===== src/rtl/glyph_raster_renderer.sv =====
// Glyph raster renderer: scales one font bitmap by an integer factor
// and streams (x, y, colour) beats over a valid/ready interface.
module glyph_raster_renderer #(
    parameter int FONT_W  = 5,
    parameter int FONT_H  = 7,
    parameter int X_W     = 10,
    parameter int Y_W     = 9,
    parameter int SIZE_W  = 4,
    parameter int COLOR_W = 3
) (
    input  logic                     clock,
    input  logic                     reset,
    input  logic                     start,
    input  logic [FONT_W*FONT_H-1:0] glyph,
    input  logic [X_W-1:0]           origin_x,
    input  logic [Y_W-1:0]           origin_y,
    input  logic [SIZE_W-1:0]        size,
    input  logic                     opaque,
    input  logic [COLOR_W-1:0]       fg_color,
    input  logic [COLOR_W-1:0]       bg_color,
    input  logic                     out_ready,
    output logic                     out_valid,
    output logic [X_W-1:0]           out_x,
    output logic [Y_W-1:0]           out_y,
    output logic [COLOR_W-1:0]       out_color,
    output logic                     busy,
    output logic                     done
);

    localparam int NB = FONT_W * FONT_H;
    localparam int CW = (FONT_W > 1) ? $clog2(FONT_W) : 1;
    localparam int RW = (FONT_H > 1) ? $clog2(FONT_H) : 1;
    localparam logic [NB-1:0] TOP = NB'(1) << (NB - 1);

    typedef enum logic [1:0] {
        S_IDLE,
        S_RUN,
        S_DONE
    } state_t;

    state_t state_q, state_d;

    logic [NB-1:0]      g_q;
    logic [X_W-1:0]     ox_q;
    logic [Y_W-1:0]     oy_q;
    logic [SIZE_W-1:0]  sm1_q;
    logic               opq_q;
    logic [COLOR_W-1:0] fg_q;
    logic [COLOR_W-1:0] bg_q;
    logic [CW-1:0]      col_q;
    logic [RW-1:0]      row_q;
    logic [SIZE_W-1:0]  sx_q;
    logic [SIZE_W-1:0]  sy_q;

    logic [31:0]    lin;
    logic           pix;
    logic           emit;
    logic           sx_end;
    logic           sy_end;
    logic           col_end;
    logic           row_end;
    logic           fire;
    logic           pix_adv;
    logic [X_W-1:0] sx_scale;
    logic [Y_W-1:0] sy_scale;

    // Decode the current font pixel and the advance conditions.
    always_comb begin
        lin      = 32'(row_q) * 32'(FONT_W) + 32'(col_q);
        pix      = |(g_q & (TOP >> lin));
        emit     = pix | opq_q;
        sx_end   = (sx_q == sm1_q);
        sy_end   = (sy_q == sm1_q);
        col_end  = (col_q == CW'(FONT_W - 1));
        row_end  = (row_q == RW'(FONT_H - 1));
        fire     = (state_q == S_RUN) && emit && out_ready;
        pix_adv  = (state_q == S_RUN) &&
                   (emit ? (out_ready && sx_end && sy_end) : 1'b1);
        sx_scale = X_W'(sm1_q) + X_W'(1);
        sy_scale = Y_W'(sm1_q) + Y_W'(1);
    end

    // State register.
    always_ff @(posedge clock) begin
        if (reset) begin
            state_q <= S_IDLE;
        end else begin
            state_q <= state_d;
        end
    end

    // Next-state logic; start is only honoured from IDLE.
    always_comb begin
        state_d = state_q;
        unique case (state_q)
            S_IDLE: if (start) state_d = S_RUN;
            S_RUN:  if (pix_adv && col_end && row_end) state_d = S_DONE;
            S_DONE: state_d = S_IDLE;
            default: state_d = S_IDLE;
        endcase
    end

    // Outputs come purely from registered state; idle fields read zero.
    always_comb begin
        out_valid = 1'b0;
        out_x     = '0;
        out_y     = '0;
        out_color = '0;
        busy      = 1'b0;
        done      = 1'b0;
        unique case (state_q)
            S_RUN: begin
                busy = 1'b1;
                if (emit) begin
                    out_valid = 1'b1;
                    out_x     = ox_q + X_W'(col_q) * sx_scale + X_W'(sx_q);
                    out_y     = oy_q + Y_W'(row_q) * sy_scale + Y_W'(sy_q);
                    out_color = pix ? fg_q : bg_q;
                end
            end
            S_DONE: done = 1'b1;
            default: ;
        endcase
    end

    // Latch the glyph job on start, then walk sub-pixels and font pixels.
    always_ff @(posedge clock) begin
        if (reset) begin
            g_q   <= '0;
            ox_q  <= '0;
            oy_q  <= '0;
            sm1_q <= '0;
            opq_q <= 1'b0;
            fg_q  <= '0;
            bg_q  <= '0;
            col_q <= '0;
            row_q <= '0;
            sx_q  <= '0;
            sy_q  <= '0;
        end else if (state_q == S_IDLE && start) begin
            g_q   <= glyph;
            ox_q  <= origin_x;
            oy_q  <= origin_y;
            sm1_q <= (size == '0) ? '0 : size - SIZE_W'(1);
            opq_q <= opaque;
            fg_q  <= fg_color;
            bg_q  <= bg_color;
            col_q <= '0;
            row_q <= '0;
            sx_q  <= '0;
            sy_q  <= '0;
        end else if (state_q == S_RUN) begin
            if (fire) begin
                if (!sx_end) begin
                    sx_q <= sx_q + SIZE_W'(1);
                end else begin
                    sx_q <= '0;
                    sy_q <= sy_end ? '0 : sy_q + SIZE_W'(1);
                end
            end
            if (pix_adv) begin
                if (col_end) begin
                    col_q <= '0;
                    row_q <= row_end ? '0 : row_q + RW'(1);
                end else begin
                    col_q <= col_q + CW'(1);
                end
            end
        end
    end

endmodule


===== config.mk =====
export PLATFORM = ihp-sg13g2
export DESIGN_NAME = glyph_raster_renderer
export DESIGN_NICKNAME = d
export VERILOG_FILES = /design/src/rtl/glyph_raster_renderer.sv
export SDC_FILE = /design/constraint.sdc
export NUM_CORES = 1
export LEC_CHECK = 0
export BUFFER_PORTS_ARGS = -buffer_cell sg13g2_buf_2
export CAP_MARGIN = 20
export CORE_ASPECT_RATIO = 0.8
export CORE_MARGIN = 20
export CORE_UTILIZATION = 30
export CTS_CLUSTER_DIAMETER = 60
export CTS_CLUSTER_SIZE = 5
export DETAILED_ROUTE_END_ITERATION = 10
export MAX_ROUTING_LAYER = Metal4
export PLACE_DENSITY_LB_ADDON = 0.3
export SYNTH_ARGS = -nofsm -noshare
export SYNTH_HDL_FRONTEND = slang
export SYNTH_SLANG_ARGS = --single-unit

===== constraint.sdc =====
create_clock -name clock -period 2.8 [get_ports clock]
set_input_delay 0.56 -clock clock [delete_from_list [all_inputs] [get_ports clock]]
set_output_delay 0.56 -clock clock [all_outputs]
set_load 0.02 [all_outputs]

==> results.cfg, run 1 <==
[synthesis]
synth_common_cells = nand2_1, a21oi_1, o21ai_1
ys.flop_type = dfrbpq_1
synth_comb_area_leader = simple AND/OR/NAND/NOR gates
ys_types = 34
synth_top_area_share_pct = 31.29
syn-cell-area_mm2 = 0.01268
synth_xor_area_share_pct = 8.125
synth.avg_cell_area_um2 = 12.68
synth_compound_area_share_pct = 20.63
synth.area.top_cells = dfrbpq_1, nand2_1, a21oi_1
synth.most_common_cell = nand2_1
ys_seq_area_share_pct = 31.29
ys_warn_count = 1
synth-seq-cells = 81
syn_inst = 1000
synthSimpleGateAreaFrac_pct = 29.88
synthMuxAreaShare_pct = 1.574
yosys.area.top_type = dfrbpq_1

[place]
gp_congestion = 0.6532
dp_slack_ps = -364.0
dpl.hpwl_um = 26170
io_buffers = 93
dpl_cell_area_mm2 = 0.01529

[die]
io_pins = 94
start_util_pct = 31.12
die_y_um = 223.9
fp.dieW_um = 269.9
nWellTaps = 0
fp-row-count = 47
die-area_mm2 = 0.06043
core-area_mm2 = 0.04076

[clock_tree]
root_buffer = buf_8
htreeDepth = 4
clk_pin_slew_ps = 30
cts_tree = built
insertion_delay_ps = 300
cts_made_buffers = 17
cts_buffer_depth = 2
numClockSinks = 81

[power]
internal_power_mw = 2.723
pwr-share-clk_pct = 38.0
swShare_pct = 19.94
power.density_mw_per_mm2 = 189.6
peakVddDrop_mv = 3.259
comb_power_share_pct = 13.0
p_leak_nw = 1528
power_frac_seq_pct = 49.0
power_switching_uw = 678.7

[timing]
setup_viol = 23
drv_fanout = 1
period_share_pct = 118.2
finalClockSkew_ps = 5.002
clock.fmax_mhz = 302.2
fin_crit_ps = 3309
tightest_slew_ps = 389.5
rsz0062_at_grt = true
finalHoldViolCount = 0
slew_violations = 0
fin_setup_tns_ps = -4212
fin_ws_ps = -508.8
relSlewSlack_pct = 84.47

[status]
violations = max-fanout violations, negative setup slack
outcome = complete, but fails checks

[worst_setup_path]
cp_data_arrival_time_ps = 2750
start_kind = flip-flop
critPathMaxFanout = 6
max_stage_delay_ps = 220
r2r-start = col_q[1]$_SDFFE_PP0P_
cpMostUsedCell = o21ai_1
cp-end-kind = primary output
critPathLaunch = sm1_q[0]$_SDFFE_PP0P_
path_cells = buf_1 > a21o_2 > o21ai_1 > xnor2_1 > a221oi_1 > xnor2_1 > xor2_1 > buf_2 > o21ai_1 > a221oi_1 > a21oi_2 > o21ai_1 > nand4_1 > buf_4 > or3_1 > a21oi_2 > buf_8
cp.required_ps = 2240
worstSetupPathType = reg2out
worst_path_max_delay_cell = dfrbpq_2

[drt]
wl_metal2_um = 17190
top_layer = Metal4
vias = 7958
drt-pass1-iter-count = 5
metal4_wirelength_um = 755
routed-wl-metal3_um = 15530
wl_per_cell_um = 23.31
ant_nets = 0
route.detailed.drc = 0
drt_iter0_drc = 373
vias_per_cell = 5.542
wirelength_um = 33470

[grt]
grt_pass1_vias = 8252
grt-ovfl-total = 0
antenna_found_initial = 0
track_usage_pct = 9.849
grt_pass1_wl_um = 51880
grt_max_degree = 17

[finish]
drive_above_1_share_pct = 18.66
area_delta_synth_final_pct = 41.55
nNetsFinal = 1492
fillers = 2602
num_antenna_cells = 0
fin_util_pct = 44.05
design_area_mm2 = 0.01796

[min_path]
hold_path.class = reg2reg
worstHoldStart = g_q[17]$_SDFFE_PP0P_

[job]
max-cap-violations = 0
## metrics by stage
stage	total power [mW]	hold slack, ps	instances
final	3.404	298.1	1436
after floorplan	1.895	275.5	1080
after global placement	2.043	287.8	1327
after detailed placement	2.046	292.7	1327
after CTS	3.389	300.4	1399
after global routing	3.531	315.0	1436
## critical path, delay by kind of cell, from the launching register on
kind	cells	cell delay [ps]
buf+inv	4	430
simple gates	2	290
xor+xnor	3	410
flops	1	220
compound gates	8	1100
## registers in the layout, summed over array words and instances, names as in the netlist
| name | flops |
|---|---|
| oy_q | 9 |
| row_q | 3 |
| ox_q | 10 |
| opq_q | 1 |
| col_q | 3 |
| sx_q | 4 |
| bg_q | 3 |
| g_q | 35 |
| sy_q | 4 |
| fg_q | 3 |
| state_q | 2 |
| sm1_q | 4 |
## repair_timing
| item | 4_1_cts | 5_1_grt |
|---|---|---|
| setup buffers | 45 | 50 |
| pin swaps | 42 | 92 |
| setup endpoints to repair | 23 | 23 |
| hold buffers | 0 | 0 |
| resized for setup | 103 | 82 |
| gates cloned | 0 | 0 |
## kinds of logic after synthesis
logic type | after synthesis
buf+inv | 125
xor+xnor | 71
simple gates | 446
compound gates | 265
other cells | 1
flops | 81
mux | 11
## placed cells by master (no fill, tap or decap), types with 17 or more instances in the layout
master    count
nand2b_1     31
buf_16       28
buf_2       121
nand2_1     170
dfrbpq_1     72
xnor2_1      54
nor2b_1      24
tiehi        81
xor2_1       17
nor2_1       55
o21ai_1      86
buf_8        43
nand3_1      33
buf_1       238
a21oi_1     106
inv_1        43
a221oi_1     17
a22oi_1      26
## layer usage
layer   global-route usage, %  vias up
Metal2                  16.70     3563
Metal5                      -        -
Metal1                      -     4243
Metal4                      0        0
Metal3                  12.23      152
## area by class of cell
class | instances | area (µm²) | share of cell area [%]
Multi-Input combinational cell | 793 | 7920 | 44.11
Timing Repair Buffer | 420 | 4462 | 24.85
Sequential cell | 81 | 3984 | 22.19
Clock buffer | 17 | 749.3 | 4.173
Tie cell | 81 | 587.9 | 3.274
Inverter | 29 | 170.6 | 0.9499
Clock inverter | 15 | 81.65 | 0.4547
## worst paths after layout
check | cells after the start | slack, ps | endpoint
max | 17 | -510 | out_x[9]
min reg2reg | 2 | 300 | g_q[17]$_SDFFE_PP0P_
min | 2 | 300 | g_q[17]$_SDFFE_PP0P_
max reg2reg | 20 | 210 | row_q[0]$_SDFFE_PP0P_
## power groups by stage
stage	logic, mW	registers [mW]	clock network, mW
3_3_place_gp	0.364	1.68	0
6_report	0.442	1.67	1.29
5_1_grt	0.490	1.67	1.37
2_1_floorplan	0.231	1.66	0
4_1_cts	0.400	1.67	1.32
3_5_place_dp	0.367	1.68	0
(Power assumes the default switching activity.)
==> run 2: changes to the inputs <==
--- a/config.mk
+++ b/config.mk
@@ -5,8 +5,8 @@
 export SDC_FILE = /design/constraint.sdc
 export NUM_CORES = 1
 export LEC_CHECK = 0
+export ABC_AREA = 1
 export BUFFER_PORTS_ARGS = -buffer_cell sg13g2_buf_2
-export CAP_MARGIN = 20
 export CORE_ASPECT_RATIO = 0.8
 export CORE_MARGIN = 20
 export CORE_UTILIZATION = 30
==> run 2 against run 1 <==
The flow still finishes with violations (max-fanout violations, negative setup slack). Critical path depth is 8 higher. Setup slack gained 47 ps. Area after synthesis decreased by 18%. Routed wire length shrank 25%. Clock skew up 8.6 ps. Die area decreased by 15%. Clock power hardly changed. Total power down 3.8%. Core utilization decreased by 0.89 points. Non-clock buffer count down 117. Largest power group unchanged. Highest routed layer unchanged.
==> results.cfg, run 2 <==
[worst_setup_path]
worstSetupPathType = reg2out
worstRegToRegCells = 27
r2r-start = row_q[0]$_SDFFE_PP0P_
worst_path_max_delay_cell = dfrbpq_2
cp.required_ps = 2240
critPathMaxFanout = 4
start_kind = flip-flop
r2r-end = sy_q[2]$_SDFFE_PP0P_
cp-end-kind = primary output
cp_data_arrival_time_ps = 2700
cpMostUsedCell = nand2_2
reg2reg_slack_ps = 110
max_stage_delay_ps = 210

[die]
die-area_mm2 = 0.05129
start_util_pct = 30.81
nWellTaps = 0
fp.dieW_um = 248.3
fp-row-count = 43
core-area_mm2 = 0.03378
die_y_um = 206.6
io_pins = 94

[clock_tree]
insertion_delay_ps = 310
cts_buffer_depth = 2
clk_pin_slew_ps = 30
numClockSinks = 81
root_buffer = buf_8
hold_buffers = 0
htreeDepth = 4
cts_tree = built
cts_made_buffers = 17

[timing]
relSlewSlack_pct = 83.80
setup_viol = 23
clock.fmax_mhz = 306.6
fin_ws_ps = -461.9
tightest_slew_ps = 406.3
slew_violations = 0
finalClockSkew_ps = 13.58
fin_crit_ps = 3262
finalHoldViolCount = 0
rsz0062_at_grt = true
drv_fanout = 1
period_share_pct = 116.5

[grt]
grt_pass1_wl_um = 38870
grt-ovfl-total = 0
grt_max_degree = 17
grt_pass1_vias = 6236
antenna_found_initial = 0
track_usage_pct = 9.126

[synthesis]
synth-seq-cells = 81
yosys.area.top_type = dfrbpq_1
ys.flop_type = dfrbpq_1
ys_warn_count = 1
synth.area.top_cells = dfrbpq_1, nand2_1, o21ai_1
syn_inst = 807
synth.most_common_cell = nand2_1
ys_seq_area_share_pct = 38.12
synth_top_area_share_pct = 38.12
synth.avg_cell_area_um2 = 12.90
ys_types = 33
syn-cell-area_mm2 = 0.01041
synth_common_cells = nand2_1, inv_1, o21ai_1

[drt]
route.detailed.drc = 0
drt-pass1-iter-count = 4
drt_iter0_drc = 204
wirelength_um = 25160
vias = 5919
ant_nets = 0
vias_per_cell = 4.961
wl_per_cell_um = 21.09

[finish]
final_cell_mix = buf_1, nand2_1, inv_1, buf_2, o21ai_1
reg_top3 = g_q x35, ox_q x10, oy_q x9
largest_register_ffs = 35
num_antenna_cells = 0
fillers = 2177
nNetsFinal = 1249
largest_register = g_q
final_common_cell = buf_1
multi_input_area_mm2 = 0.005639
drive_above_1_share_pct = 22.97
seq_area_mm2 = 0.003983
area_delta_synth_final_pct = 40.06
fin_util_pct = 43.15

[min_path]
hold_end = g_q[34]$_SDFFE_PP0P_
hold_path.class = reg2reg
holdPathStages = 2
worstHoldStart = g_q[34]$_SDFFE_PP0P_

[job]
max-cap-violations = 0

[status]
outcome = complete, but fails checks
violations = max-fanout violations, negative setup slack

[place]
dpl.hpwl_um = 19250
io_buffers = 93
gp_congestion = 0.6435

[power]
power.density_mw_per_mm2 = 224.6
peakVddDrop_mv = 6.540
p_leak_nw = 1274
p_total_mw = 3.274
==> run 2: worst max-delay path, delay by kind of cell, from the launching register on <==
| family | cells | cell delay [ps] |
|---|---|---|
| AND/OR/NAND/NOR | 13 | 890 |
| XOR/XNOR | 5 | 790 |
| flip-flops | 1 | 210 |
| AO/OA/AOI/OAI | 1 | 110 |
| buffers and inverters | 6 | 410 |
==> run 2: how the worst max path moves through the flow <==
| stage | depth (start not counted) | slack [ps] | startpoint | end |
|---|---|---|---|---|
| 3_5_place_dp | 24 | -100 | sm1_q[0]$_SDFFE_PP0P_ | out_y[8] |
| 2_1_floorplan | 25 | 90 | sm1_q[1]$_SDFFE_PP0P_ | out_x[9] |
| 3_3_place_gp | 30 | -20 | col_q[1]$_SDFFE_PP0P_ | out_x[9] |
| 4_1_cts | 24 | -380 | sm1_q[0]$_SDFFE_PP0P_ | out_y[8] |
| 5_1_grt | 24 | -700 | sm1_q[0]$_SDFFE_PP0P_ | out_y[8] |
| 6_report | 25 | -460 | sm1_q[0]$_SDFFE_PP0P_ | out_y[8] |
==> run 2: power by group <==
group          internal [mW]  switching (mW)
sequential              1.64          0.0263
combinational          0.141           0.182
clock                  0.872           0.408
total                   2.66           0.617
==> run 2: logic make-up (layout without fill, tap and decap cells) <==
logic type	after synthesis	after routing	share of synthesized area, %
AOI/OAI and AO/OA	142	142	12.72
xor gates and xnor gates	63	63	8.785
buffers and inverters	148	454	10.06
DFF	81	81	38.12
other	1	81	0.06972
and+or+nand+nor	372	372	30.24
==> run 2: layer usage <==
metal	part of all wire, %	wire length (µm)	track usage (%)
Metal5	0	0	-
Metal4	2.0	495	0.02590
Metal3	49	12310	11.69
Metal2	49	12350	14.90
==> run 2: area by class of cell <==
class                           count  area share, %
Clock buffer                       17          5.140
Clock inverter                     15         0.5600
Inverter                          119          4.742
Multi-Input combinational cell    577          38.68
Sequential cell                    81          27.32
Tie cell                           81          4.032
Timing Repair Buffer              303          19.53
==> run 2: timing repair <==
| item | CTS | global route |
|---|---|---|
| pin swaps | 58 | 51 |
| setup endpoints to repair | 23 | 32 |
| setup buffers | 138 | 44 |
| gates resized for setup | 82 | 46 |
==> run 2: stage by stage <==
stage | area, µm² | setup slack (ps) | instances | hold slack [ps] | setup TNS, ps
after floorplan | 10990 | 87.15 | 887 | 276.5 | 0
after global placement | 12350 | -17.13 | 1063 | 292.0 | -59.03
after detailed placement | 12350 | -101.0 | 1063 | 291.5 | -380.1
after CTS | 14370 | -382.6 | 1193 | 301.8 | -5644
after global routing | 14580 | -704.5 | 1193 | 317.3 | -10550
final | 14580 | -461.9 | 1193 | 295.3 | -5229
==> run 3: changes to the inputs <==
--- a/config.mk
+++ b/config.mk
@@ -14,7 +14,7 @@
 export CTS_CLUSTER_SIZE = 5
 export DETAILED_ROUTE_END_ITERATION = 10
 export MAX_ROUTING_LAYER = Metal4
-export PLACE_DENSITY_LB_ADDON = 0.3
+export PLACE_DENSITY_LB_ADDON = 0.1
 export SYNTH_ARGS = -nofsm -noshare
 export SYNTH_HDL_FRONTEND = slang
 export SYNTH_SLANG_ARGS = --single-unit
==> run 3 against run 2 <==
The flow still finishes with violations (max-fanout violations, negative setup slack). Non-clock buffer count is 49 higher. Register-to-register slack is essentially flat. Die area did not move. Clock power about the same. Combinational power barely moved.
==> results.cfg, run 3 (same netlist as run 2, synthesis figures left out) <==
[status]
outcome = complete, but fails checks
violations = max-fanout violations, negative setup slack

[die]
die-area_mm2 = 0.05129
io_pins = 94
start_util_pct = 30.81
die_y_um = 206.6
core-area_mm2 = 0.03378
fp.dieW_um = 248.3
fp-row-count = 43
nWellTaps = 0

[finish]
drive_above_1_share_pct = 23.03
design_area_mm2 = 0.01495
reg_top3 = g_q x35, ox_q x10, oy_q x9
area_delta_synth_final_pct = 43.66
nNetsFinal = 1298
fillers = 2197
final_cell_mix = buf_1, nand2_1, inv_1, buf_2, o21ai_1
largest_register_ffs = 35
fin_util_pct = 44.27
final_common_cell = buf_1
fin_cells = 1242
largest_register = g_q
num_antenna_cells = 0

[place]
dpl_cell_area_mm2 = 0.01270
dpl.hpwl_um = 19660
dp_cells = 1116
io_buffers = 93
gp_congestion = 0.6415

[drt]
route.detailed.drc = 0
wirelength_um = 24980
vias = 5913
drt-pass1-iter-count = 4
ant_nets = 0
wl_metal2_um = 11670
top_layer = Metal4
drt_iter0_drc = 159
routed-wl-metal3_um = 13160
vias_per_cell = 4.761
wl_per_cell_um = 20.11
metal4_wirelength_um = 152

[worst_setup_path]
worstSetupPathType = reg2out
start_kind = flip-flop
reg2reg_slack_ps = 100
worst_path_max_delay_cell = dfrbpq_2
max_stage_delay_ps = 220
critPathMaxFanout = 4
critPathBufInv = 4
cp-end-kind = primary output
cp_data_arrival_time_ps = 2720
path_cells = nand3_1 > nand2_2 > inv_2 > nand2_2 > xnor2_1 > xnor2_1 > xnor2_1 > xnor2_1 > xnor2_1 > buf_1 > inv_1 > a21oi_1 > xnor2_1 > nand2_2 > nand2_2 > nand2_2 > nand2_2 > nand2_2 > nand2_2 > nand2_2 > nand3_1 > nand2_2 > nor2_2 > buf_8
worstRegToRegCells = 29
cpMostUsedCell = nand2_2
r2r-end = sy_q[3]$_SDFFE_PP0P_
cp.required_ps = 2240
cp_top_family = simple AND/OR/NAND/NOR gates
r2r-start = row_q[2]$_SDFFE_PP0P_

[timing]
period_share_pct = 117.0
clock.fmax_mhz = 305.3
finalClockSkew_ps = 5.622
slew_violations = 0
finalHoldViolCount = 0
hold_slack_ps = 297.2
rsz0062_at_grt = true
tightest_slew_ps = 548.1
setup_viol = 23
fin_ws_ps = -475.2
relSlewSlack_pct = 78.14
fin_crit_ps = 3275
drv_fanout = 1

[clock_tree]
root_buffer = buf_8
numClockSinks = 81
cts_buffer_depth = 2
htreeDepth = 4
clk_pin_slew_ps = 30
cts_tree = built
insertion_delay_ps = 300
cts_made_buffers = 17

[grt]
track_usage_pct = 9.186
grt-ovfl-total = 0
grt_pass1_vias = 6442
antenna_found_initial = 0
grt_max_degree = 17
grt_pass1_wl_um = 39070

[power]
power.density_mw_per_mm2 = 219.8
p_leak_nw = 1241
peakVddDrop_mv = 4.785

[min_path]
worstHoldStart = g_q[13]$_SDFFE_PP0P_
holdPathStages = 2
hold_end = g_q[13]$_SDFFE_PP0P_
hold_path.class = reg2reg

[job]
max-cap-violations = 0
-- run 3: changes by cell type in the layout (fill, tap and decap cells not counted), moves of 3 or more --
cell,change
buf_2,+4
inv_1,+4
buf_1,+41
buf_16,-3
buf_4,+3
buf_8,+4
inv_2,-4
-- run 3: timing repair --
item,4_1_cts,5_1_grt
resized for setup,78,51
endpoints found under the setup margin,23,35
hold buffers,0,0
pin swaps,35,60
setup buffers,103,42
-- run 3: stage by stage --
stage / setup slack (ps) / total power [mW] / TNS [ps]
finish: -475.2 / 3.286 / -5827
global route: -723.6 / 3.408 / -11890
CTS: -448.1 / 3.302 / -8123
detailed placement: -171.8 / 1.957 / -1537
global placement: -150.2 / 1.956 / -779.2
floorplan: 87.15 / 1.843 / 0
-- run 3: report_power, final --
| part | total [mW] | internal [mW] | switching, mW |
|---|---|---|---|
| registers | 1.67 | 1.64 | 0.0261 |
| logic | 0.324 | 0.143 | 0.181 |
| clock network | 1.29 | 0.871 | 0.420 |
| total | 3.29 | 2.66 | 0.627 |
-- run 3: worst min-delay path: stages (launching register included) --
cell,delay (ps)
dfrbpq_1,180
inv_1,30
o21ai_1,50
-- run 3: worst max path at each step --
stage,startpoint,end,slack [ps],cells past startpoint
after CTS,sm1_q[0]$_SDFFE_PP0P_,out_y[8],-450,24
after detailed placement,sm1_q[0]$_SDFFE_PP0P_,out_y[8],-170,24
final,sm1_q[0]$_SDFFE_PP0P_,out_y[8],-480,24
after floorplan,sm1_q[1]$_SDFFE_PP0P_,out_x[9],90,25
after global placement,sm1_q[0]$_SDFFE_PP0P_,out_y[8],-150,23
after global routing,sm1_q[0]$_SDFFE_PP0P_,out_y[8],-720,24
-- run 3: metal layers --
layer | track usage [%] | up-vias
Metal2 | 13.82 | 2491
Metal1 | - | 3395
Metal4 | 0 | 0
Metal5 | - | -
Metal3 | 12.69 | 27
-- run 3: cell type report --
type / count / area [µm²] / area share (%)
flip-flops and latches: 81 / 3981 / 26.62
clock buffers: 17 / 749.3 / 5.011
clock inverters: 15 / 81.65 / 0.5460
inverters: 119 / 684.0 / 4.574
multi-input cells: 577 / 5688 / 38.04
repair buffers: 352 / 3182 / 21.28
tie cells: 81 / 587.9 / 3.931
